$ cat src/rtl/csi2_pkt_handler.sv
// CSI-2 packet parser for the D-PHY slave word stream.
// Checks the header ECC, turns short packets into sync pulses and
// forwards long-packet payload as byte-enabled words with the CRC removed.
module csi2_pkt_handler #(
   parameter logic ECC_CHECK = 1'b1
) (
   input  logic        clk_i,
   input  logic        rst_n_i,
   input  logic        enable_i,
   input  logic [31:0] data_i,
   input  logic        valid_i,
   output logic        pkt_done_o,
   output logic [31:0] payload_data_o,
   output logic [3:0]  payload_be_o,
   output logic        payload_valid_o,
   output logic        payload_last_o,
   output logic [5:0]  payload_dt_o,
   output logic [1:0]  payload_vc_o,
   output logic        frame_start_o,
   output logic        frame_end_o,
   output logic        line_start_o,
   output logic        line_end_o,
   output logic [15:0] short_data_o,
   output logic        ecc_err_o
);

   localparam logic ST_HEADER = 1'b0;
   localparam logic ST_BODY   = 1'b1;

   // Each ECC bit is the parity of the header bits selected by its mask;
   // the two top ECC bits are always zero.
   function automatic logic [7:0] ecc_calc(input logic [23:0] h);
      ecc_calc = {2'b00,
                  ^(h & 24'hEFFC00), ^(h & 24'hDF03F0), ^(h & 24'hB8E38E),
                  ^(h & 24'h749A6D), ^(h & 24'hF2555B), ^(h & 24'hF12CB7)};
   endfunction

   logic        state;
   logic [16:0] rem;

   logic        ecc_bad;
   logic [16:0] pay_left;
   logic [2:0]  nbytes;
   logic [3:0]  be_calc;
   logic        last_calc;
   logic [16:0] rem_next;

   // Header check and body byte accounting for the word currently on data_i.
   always_comb begin
      // NOTE: every always_comb output gets a default first so no path can
      // leave it unassigned and infer a latch.
      be_calc   = 4'h0;
      ecc_bad   = (data_i[31:24] != ecc_calc(data_i[23:0]));
      pay_left  = (rem > 17'd2) ? (rem - 17'd2) : 17'd0;
      nbytes    = (pay_left >= 17'd4) ? 3'd4 : pay_left[2:0];
      case (nbytes)
         3'd1:    be_calc = 4'h1;
         3'd2:    be_calc = 4'h3;
         3'd3:    be_calc = 4'h7;
         3'd4:    be_calc = 4'hF;
         default: be_calc = 4'h0;
      endcase
      last_calc = ((rem - {14'd0, nbytes}) == 17'd2);
      rem_next  = (rem > 17'd4) ? (rem - 17'd4) : 17'd0;
   end

   // Parser state, remaining byte count and all registered outputs.
   always_ff @(posedge clk_i or negedge rst_n_i) begin
      if (!rst_n_i) begin
         state           <= ST_HEADER;
         rem             <= 17'd0;
         pkt_done_o      <= 1'b0;
         payload_data_o  <= 32'd0;
         payload_be_o    <= 4'd0;
         payload_valid_o <= 1'b0;
         payload_last_o  <= 1'b0;
         payload_dt_o    <= 6'd0;
         payload_vc_o    <= 2'd0;
         frame_start_o   <= 1'b0;
         frame_end_o     <= 1'b0;
         line_start_o    <= 1'b0;
         line_end_o      <= 1'b0;
         short_data_o    <= 16'd0;
         ecc_err_o       <= 1'b0;
      end else begin
         // NOTE: sequential state uses non-blocking assignments so every
         // register samples pre-edge values regardless of statement order.
         pkt_done_o      <= 1'b0;
         payload_valid_o <= 1'b0;
         payload_last_o  <= 1'b0;
         frame_start_o   <= 1'b0;
         frame_end_o     <= 1'b0;
         line_start_o    <= 1'b0;
         line_end_o      <= 1'b0;
         ecc_err_o       <= 1'b0;

         if (!enable_i) begin
            state <= ST_HEADER;
            rem   <= 17'd0;
         end else if (valid_i) begin
            if (state == ST_HEADER) begin
               if (ECC_CHECK && ecc_bad) begin
                  ecc_err_o  <= 1'b1;
                  pkt_done_o <= 1'b1;
               end else if (data_i[5:0] <= 6'h0F) begin
                  case (data_i[5:0])
                     6'h00:   frame_start_o <= 1'b1;
                     6'h01:   frame_end_o   <= 1'b1;
                     6'h02:   line_start_o  <= 1'b1;
                     6'h03:   line_end_o    <= 1'b1;
                     default: ;
                  endcase
                  short_data_o <= data_i[23:8];
                  pkt_done_o   <= 1'b1;
               end else begin
                  payload_dt_o <= data_i[5:0];
                  payload_vc_o <= data_i[7:6];
                  rem          <= {1'b0, data_i[23:8]} + 17'd2;
                  state        <= ST_BODY;
               end
            end else begin
               if (nbytes != 3'd0) begin
                  payload_valid_o <= 1'b1;
                  payload_data_o  <= data_i;
                  payload_be_o    <= be_calc;
                  payload_last_o  <= last_calc;
               end
               rem <= rem_next;
               if (rem_next == 17'd0) begin
                  pkt_done_o <= 1'b1;
                  state      <= ST_HEADER;
               end
            end
         end
      end
   end

endmodule

$ cat config.mk
export PLATFORM = asap7
export DESIGN_NAME = csi2_pkt_handler
export DESIGN_NICKNAME = d
export VERILOG_FILES = /design/src/rtl/csi2_pkt_handler.sv
export SDC_FILE = /design/constraint.sdc
export NUM_CORES = 1
export LEC_CHECK = 0
export ABC_AREA = 0
export BUFFER_PORTS_ARGS = -buffer_cell BUFx2_ASAP7_75t_R
export CAP_MARGIN = 15
export CORE_ASPECT_RATIO = 1.4
export CORE_MARGIN = 0.5
export CORE_UTILIZATION = 55
export CORNER = BC
export DETAILED_ROUTE_END_ITERATION = 8
export HOLD_SLACK_MARGIN = 15.0
export PLACE_DENSITY = 0.82
export SLEW_MARGIN = 0
export SYNTH_ARGS = -nofsm -noshare
export SYNTH_HDL_FRONTEND = slang
export SYNTH_SLANG_ARGS = --single-unit
export TNS_END_PERCENT = 30
$ cat constraint.sdc
# times in ps, capacitances in fF
create_clock -name clk_i -period 710 [get_ports clk_i]
set_input_delay 71 -clock clk_i [delete_from_list [all_inputs] [get_ports clk_i]]
set_output_delay 71 -clock clk_i [all_outputs]
set_load 1 [all_outputs]
==> flow_summary.toml, run 1 <==
[run]
cap_violations = 0

[drt]
ant_nets = 0
drc = 0
drt_pre_antenna_iters = 4
wl_um = 1720
vias_per_cell = 6.82
first_iter_violations = 238
routedWlPerCell_um = 2.00
vias = 5865

[setup_path]
critPathKind = "reg2reg"
critical_path_arrival_ps = 480
cpMostUsedCell = "INVx1"
max_stage_delay_ps = 118
regToRegSetupSlack_ps = 264
critPathTopFamily = "buffers and inverters"
start_kind = "flip-flop"
endpoint_kind = "flip-flop"
worst-path-buf-inv = 2
worstPathMaxFanout = 40
critical_path.slowest_cell = "DFFASRHQNx1"
cp_data_required_time_ps = 744
crit_chain = "INVx1 > OA211x2 > INVx1 > AO32x1"

[sta]
worst_pin_slew_ps = 247
setup-tns-final_ps = 0
setup_viol = 0
fin_crit_sh_pct = 62.8
min_period_ps = 446
setup_ws_ps = 264
max_freq_mhz = 2240
finalHoldViolCount = 0
maxSlewHeadroom_pct = 22.9
finClkSkew_ps = 3.43
rsz0062_at_grt = "false"
drv_slew = 0

[clock_network]
clk_latency_ps = 48
clk_pin_slew_ps = 21
cts.sinks = 86
post-cts-setup-buffers = 0
h-tree-depth = 3
hold_buffers = 0
cts_buffers = 9
cts_buffer_depth = 2
cts_root_buffer = "BUFx4"
cts-resized-gates = 0
cts_tree = "built"

[synthesis]
synth_cell_types = 41
synthAdderAreaFrac_pct = 0
synth_seq_area_share_pct = 39.7
ys_seq_elements = 86
yosys-top-cells-area = "DFFASRHQNx1 (40%), XNOR2x2 (8.2%), AO21x1 (6.8%)"
synth-main-ff-cell = "DFFASRHQNx1"
synthXorXnorAreaFrac_pct = 16.7
synth_compound_area_share_pct = 16.8
synthArstFlopShare_pct = 100
synth_top_area_share_pct = 39.7
syn_inst = 584
synthSimpleGateAreaFrac_pct = 17.7
synth_area_per_cell_um2 = 0.141
synth_top_area_cell = "DFFASRHQNx1"
synthesis.area_um2 = 82.1
synth_comb_area_leader = "simple AND/OR/NAND/NOR gates"
ys.warnings.count = 1

[layout]
final_common_cell = "BUFx2"
fin_area_um2 = 94.7
antenna_cells = 0
final_cell_mix = "BUFx2 (104), INVx1 (88), DFFASRHQNx1 (86), TIEHIx1 (86), AO21x1 (64)"
stdcell_count = 860
area_growth_pct = 15.2
num-fill-cells = 777
multi_input_area_um2 = 42.1
drive_gt1_share_pct = 37.1
final_nets = 785
area.sequential_um2 = 32.6

[power_and_ir_drop]
intPower_mw = 0.372
p_leak_nw = 53.5
powerDensity_mw_per_mm2 = 6070
p_clk_share_pct = 19.7
power_frac_seq_pct = 35.4
vdd_drop_max_v = 0.00187
swShare_pct = 35.2
combPwrFrac_pct = 44.9
p_sw_mw = 0.202
fin_total_pwr_mw = 0.575

[die]
die_area_um2 = 175
io_pins = 104
core_um2 = 147
rows = 53
die_w_um = 11.3
die_y_um = 15.5
initial_core_util_pct = 55.9

[global_route]
gr-usage-all-layers_pct = 12.2
grt_max_degree = 53
grt_pass1_wl_um = 2690
grt_pass1_vias = 5603
gr-total-overflow = 0

[placement]
place_hpwl_um = 1340
numPortBuffers = 103
gp_congestion = 0.575
dpl_cell_area_um2 = 93.0
post-place-ws_ps = 281
dp.cells = 844

[status]
status = "finished clean"

[worst_hold_path]
holdCritPathClass = "in2async"
logic make-up after synthesis:
logic type | after synthesis
flops | 86
compound gates | 133
buf+inv | 123
other cells | 1
simple gates | 157
xor+xnor | 84
state kept, by name (all words and copies together) (netlist names):
signal           flops
ecc_err_o            1
payload_valid_o      1
payload_be_o         4
line_start_o         1
payload_last_o       1
state                1
rem                 17
line_end_o           1
pkt_done_o           1
payload_data_o      32
short_data_o        16
payload_vc_o         2
payload_dt_o         6
frame_end_o          1
frame_start_o        1
worst register-to-register path: cells and delay by family, from the launching register on:
kind / cells / stage delay (ps)
buf+inv: 2 / 184
compound gates: 2 / 130
flops: 1 / 118
synthesized netlist by cell type (all sizes together) (3+ instances only):
cell and n:
AO21 65, OA211 8, OR2 5, AND5 7, OR3 4, OAI22 5, NOR2 16, INV 88
AO32 6, AO22 3, AND3 25, DFFASRHQN 86, BUF 35, AND2 41, XNOR2 59, NAND2 36
XOR2 25, OR4 5, AOI21 6, OA21 31, AND4 13
layer usage:
metal  routed length, um  GRT usage [%]  part of all wire (%)  up-vias
M1                     -              -                     -     2119
M2                   517           24.2                    30     3246
M3                  1000           28.5                    58      409
M4                   131           2.17                   7.6       91
M5                    70           3.50                   4.1        0
M6                     0              0                     0        0
M7                     0              0                     0        -
layout make-up:
type                       instances  share of cell area, %
multi-input combinational        374                   44.4
sequential                        86                   34.4
timing repair buffer             104                   8.03
inverter                          88                   4.07
tie                               86                   3.97
tap                              106                   3.27
clock buffer                      12                   1.42
clock inverter                     4                  0.370
metrics by stage:
step / hold slack, ps / util, %
6_report: 36.8 / 64.5
5_1_grt: 37.7 / 64.5
4_1_cts: 37.7 / 64.5
3_5_place_dp: 46.3 / 63.3
3_3_place_gp: 46.3 / 63.3
2_1_floorplan: 43.8 / -
power groups by stage:
stage	registers (mW)	clock network (mW)	logic, mW
floorplan	0.204	0	0.200
global placement	0.207	0	0.253
detailed placement	0.208	0	0.256
CTS	0.203	0.115	0.257
global route	0.205	0.118	0.268
finish	0.203	0.113	0.258
final timing paths:
kind	from	to	cells past startpoint
max	state	payload_be_o[1]	4
min	rst_n_i	short_data_o[8]	1
max reg2reg	state	payload_be_o[1]	4
min reg2reg	rem[13]	rem[13]	1
max in group asynchronous	rst_n_i	payload_data_o[9]	2
min in group clk_i	data_i[7]	payload_vc_o[1]	2
No activity file was read; power rests on OpenSTA's default activity.
==> run 2, diff against run 1 <==
ABC_AREA = 1   (was 0)
CORE_UTILIZATION = 52   (was 55)
PLACE_DENSITY = 0.81   (was 0.82)
clock period = 387 ps   (was 710 ps; I/O delays follow)
==> run 2 against run 1 <==
Against the previous run:
- combinational power increased by 110%
- die area increased by 8.4%
- worst hold slack worse by 18 ps
- utilization shrank 1.1 points
- synthesized cell count grew 9.9%
- sequential cell count unchanged
- first-iteration DRC count is 49% lower
- register-to-register slack got worse by 190 ps
- largest cell class unchanged
- largest power group unchanged
==> flow_summary.toml, run 2 <==
[sta]
maxSlewHeadroom_pct = 45.1
setup_ws_ps = 77.7
drv_slew = 0
max_freq_mhz = 3230
min_period_ps = 309
finalHoldViolCount = 0
setup-tns-final_ps = 0
setup_viol = 0
rsz0062_at_grt = "false"
worst_pin_slew_ps = 176
finClkSkew_ps = 4.12
fin_crit_sh_pct = 79.9
hold_ws_ps = 18.4

[power_and_ir_drop]
vdd_drop_max_v = 0.00386
powerDensity_mw_per_mm2 = 11500
p_leak_nw = 56.1

[clock_network]
cts_root_buffer = "BUFx4"
cts_tree = "built"
cts_buffer_depth = 2
cts-resized-gates = 0
cts_buffers = 9
cts.sinks = 86
clk_pin_slew_ps = 23
h-tree-depth = 3
clk_latency_ps = 49

[global_route]
gr-total-overflow = 0
gr-usage-all-layers_pct = 11.5
grt_max_degree = 68
grt_pass1_wl_um = 2780
grt_pass1_vias = 5639

[status]
status = "finished clean"

[layout]
utilization_pct = 63.3
largest_reg_flops = 32
final_common_cell = "BUFx2"
top_regs = "payload_data_o (32), rem (17), short_data_o (16)"
final_cell_mix = "BUFx2 (136), INVx1 (112), DFFASRHQNx1 (86), TIEHIx1 (86), NAND2x1 (72)"
regMostFlops = "payload_data_o"
drive_gt1_share_pct = 29.9
antenna_cells = 0
area_growth_pct = 19.3
final_nets = 881

[placement]
post-place-ws_ps = 69.9
gp_congestion = 0.570
numPortBuffers = 103
place_hpwl_um = 1280

[setup_path]
start_kind = "flip-flop"
worstPathMaxFanout = 36
endpoint_kind = "flip-flop"
critPathKind = "reg2reg"
critical_path_arrival_ps = 355
cp_data_required_time_ps = 433

[synthesis]
synth_top_area_cell = "DFFASRHQNx1"
synth_most_common_cell = "INVx1"
ys_seq_elements = 86
syn_inst = 642
synth_seq_area_share_pct = 38.5
synthArstFlopShare_pct = 100
synth_cell_types = 35
synth_top_area_share_pct = 38.5
yosys-top-cells-area = "DFFASRHQNx1 (38%), XOR2x2 (11%), NAND2x1 (7.4%)"
synth_area_per_cell_um2 = 0.132
synthesis.area_um2 = 84.7
synth-main-ff-cell = "DFFASRHQNx1"
synth_commonest_cells = "INVx1 (112), DFFASRHQNx1 (86), NAND2x1 (72)"
ys.warnings.count = 1

[die]
die_y_um = 16.1
io_pins = 104
die_w_um = 11.8
rows = 55
initial_core_util_pct = 53.1
die_area_um2 = 190
core_um2 = 160

[drt]
wl_um = 1750
drt_pre_antenna_iters = 4
ant_nets = 0
routedWlPerCell_um = 1.82
first_iter_violations = 122
vias_per_cell = 6.29
wl_m4_um = 174
m2Wirelength_um = 567
vias = 6037
drc = 0
wl_m3_um = 947

[worst_hold_path]
holdCritPathClass = "in2reg"

[run]
cap_violations = 0
-- run 2: cell types whose count changed in the layout (fill, tap and decap cells not counted), moves of 19 or more --
cell / change
INVx1: +24
OA21x2: -25
BUFx2: +32
XOR2x2: +35
AND3x1: +29
NOR2x1: +19
AND2x2: -27
OAI21x1: +47
NAND2x1: +36
XNOR2x2: -37
-- run 2: cell families (layout without fill, tap and decap cells) --
logic type / count (synthesis) / count (layout) / share of synthesized area, %
AND/OR/NAND/NOR: 198 / 198 / 21.5
buffers and inverters: 151 / 274 / 9.62
AO/OA/AOI/OAI: 134 / 134 / 16.5
flip-flops: 86 / 86 / 38.5
XOR/XNOR: 72 / 72 / 13.8
other: 1 / 86 / 0.0516
-- run 2: power breakdown --
group | internal (mW) | switching (mW)
clock network | 0.0857 | 0.133
registers | 0.370 | 0.0329
logic | 0.260 | 0.276
-- run 2: timing repair --
| action | CTS | global route |
|---|---|---|
| hold buffers | 32 | 1 |
| setup buffers | 0 | 0 |
| hold endpoints to repair | 55 | 2 |
| setup endpoints to repair | 0 | 0 |
-- run 2: critical path: stages, from the launching register on --
cell	delay [ps]
DFFASRHQNx1	41
BUFx3	29
INVx1	12
BUFx3	31
AND3x1	25
BUFx3	28
AND2x4	29
INVx1	9
BUFx3	24
AO21x1	27
-- run 2: through the flow --
stage,total power [mW],instance area [um2],std cells
after CTS,1.16,101,959
final,1.16,101,960
after global routing,1.20,101,960
after detailed placement,0.939,96.7,911
after global placement,0.936,96.7,911
after floorplan,0.814,88.4,727
-- run 2: final timing paths --
| path | from | depth (start not counted) | end | slack [ps] |
|---|---|---|---|---|
| setup / recovery | state | 9 | payload_data_o[30] | 78 |
| hold / removal | data_i[12] | 3 | short_data_o[4] | 18 |
| setup reg to reg | state | 9 | payload_data_o[30] | 78 |
| hold reg to reg | payload_be_o[3] | 1 | payload_be_o[3] | 38 |
| max in group asynchronous | rst_n_i | 3 | payload_data_o[16] | 303 |
| min in group asynchronous | rst_n_i | 3 | short_data_o[11] | 19 |
-- run 2: layout make-up --
class,count,area (um2)
clock buffer,10,1.15
multi-input combinational,404,43.9
clock inverter,6,0.816
fill,877,58.5
sequential,86,32.6
inverter,114,5.02
tie,86,3.76
timing repair buffer,144,10.6
tap,110,3.21
-- run 2: layer usage --
| layer | track usage, % | vias up | part of all wire, % |
|---|---|---|---|
| M1 | - | 2313 | - |
| M2 | 25.6 | 3269 | 32 |
| M3 | 25.3 | 387 | 54 |
| M4 | 2.29 | 68 | 9.9 |
| M5 | 3.02 | 0 | 3.4 |
| M6 | 0 | 0 | 0 |
| M7 | 0 | - | 0 |
==> run 3, diff against run 2 <==
clock period = 270 ps   (was 387 ps; I/O delays follow)
==> run 3 against run 2 <==
Against the previous run:
- sequential share of layout area is 1.9 points lower
- cell count is 7.5% higher
- design area is 6.3% higher
- sequential cell count stayed put
- sequential power is 43% higher
- first-iteration DRC count is 4.1% higher
- register-to-register slack worse by 72 ps
- clock-buffer cell count stayed put
- critical endpoint is now payload_data_o[20]
==> flow_summary.toml, run 3 (synthesis gave the netlist of run 2 again) <==
[status]
status = "finished clean"

[setup_path]
crit_chain = "AND2x2 > AND3x1 > NAND2x1 > NOR2x1 > NAND2x1 > AO21x1 > AND2x4 > INVx1 > BUFx6f > AO21x1"
endpoint_kind = "flip-flop"
critPathKind = "reg2reg"
critical_path.slowest_cell = "DFFASRHQNx1"
regToRegSetupSlack_ps = 6
cp_data_required_time_ps = 306
rr_worst_depth = 10
start_kind = "flip-flop"
worstPathMaxFanout = 34
critical_path_arrival_ps = 300
max_stage_delay_ps = 49

[power_and_ir_drop]
p_leak_nw = 62.6
vdd_drop_max_v = 0.00561
powerDensity_mw_per_mm2 = 15600
fin_total_pwr_mw = 1.68

[layout]
final_cell_mix = "BUFx2 (157), INVx1 (111), DFFASRHQNx1 (86), TIEHIx1 (86), NAND2x1 (72)"
largest_reg_flops = 32
regMostFlops = "payload_data_o"
drive_gt1_share_pct = 35.6
final_common_cell = "BUFx2"
antenna_cells = 0
area_growth_pct = 26.9
stdcell_count = 1032
final_nets = 954
top_regs = "payload_data_o (32), rem (17), short_data_o (16)"

[run]
cap_violations = 0

[global_route]
grt_max_degree = 35
grt_pass1_vias = 6134
gr-usage-all-layers_pct = 12.2
gr-total-overflow = 0
grt_pass1_wl_um = 2930

[sta]
drv_slew = 0
max_freq_mhz = 3790
min_period_ps = 264
fin_crit_sh_pct = 97.8
worst_pin_slew_ps = 90.8
rsz0062_at_grt = "false"
setup-tns-final_ps = 0
finalHoldViolCount = 0
maxSlewHeadroom_pct = 71.6
finClkSkew_ps = 4.04
setup_viol = 0

[clock_network]
cts.sinks = 86
h-tree-depth = 3
cts_buffer_depth = 2
clk_pin_slew_ps = 22
clk_latency_ps = 49
cts_tree = "built"
cts_buffers = 9
cts_root_buffer = "BUFx4"

[placement]
dp.cells = 963
place_hpwl_um = 1420
numPortBuffers = 103
gp_congestion = 0.589

[drt]
first_iter_violations = 127
vias = 6493
routedWlPerCell_um = 1.78
wl_um = 1840
drt_pre_antenna_iters = 4
ant_nets = 0
drc = 0
vias_per_cell = 6.29

[worst_hold_path]
hold_depth = 4
holdCritPathClass = "in2reg"

[die]
initial_core_util_pct = 53.1
core_um2 = 160
die_y_um = 16.1
die_area_um2 = 190
io_pins = 104
rows = 55
die_w_um = 11.8
[run 3: cell type report]
class                   count  area, um2
clock inverters             5      0.714
tie cells                  86       3.76
multi-input cells         404       44.0
repair buffers            217       17.1
well taps                 110       3.21
fillers                   813       52.1
inverters                 114       5.03
clock buffers              10       1.09
flip-flops and latches     86       32.6
[run 3: worst max-delay path, delay by kind of cell (launching register included)]
| kind | cells | cell delay (ps) |
|---|---|---|
| compound gates | 2 | 46 |
| buf+inv | 2 | 29 |
| simple gates | 6 | 103 |
| flops | 1 | 49 |
[run 3: what timing repair did]
action / 4_1_cts / 5_1_grt
hold buffers: 53 / 1
endpoints found under the setup margin: 0 / 1
endpoints found under the hold margin: 78 / 1
resized for setup: 0 / 2
setup buffers: 0 / 0
[run 3: worst paths after layout]
| kind | startpoint | to |
|---|---|---|
| max in group asynchronous | rst_n_i | short_data_o[3] |
| max reg2reg | rem[9] | payload_data_o[20] |
| min reg2reg | payload_be_o[3] | payload_be_o[3] |
| min in group asynchronous | rst_n_i | payload_data_o[23] |
| min | data_i[13] | payload_data_o[13] |
| max | rem[9] | payload_data_o[20] |
[run 3: metrics by stage]
step	hold slack (ps)	utilization (%)	setup slack (ps)	cell area, um2
floorplan	10.1	-	3.52	88.4
global placement	38.0	63.7	3.74	102
detailed placement	38.1	63.7	0.201	102
CTS	15.0	67.3	11.4	107
global route	15.0	67.3	2.16	107
finish	15.8	67.3	6.02	107
[run 3: metal layers]
| metal | global-route usage (%) | part of all wire [%] | wire length (um) | vias to the layer above |
|---|---|---|---|---|
| M1 | - | - | - | 2462 |
| M2 | 26.1 | 32 | 582 | 3487 |
| M3 | 27.6 | 56 | 1030 | 478 |
| M4 | 1.95 | 9.2 | 169 | 66 |
| M5 | 3.24 | 3.3 | 60 | 0 |
| M6 | 0 | 0 | 0 | 0 |
| M7 | 0 | 0 | 0 | - |
[run 3: power by group]
part	internal, mW	switching [mW]	leakage (nW)	total [mW]
registers	0.530	0.0449	9.64	0.575
clock network	0.111	0.181	1.23	0.293
logic	0.401	0.413	51.7	0.814
total	1.04	0.639	62.6	1.68
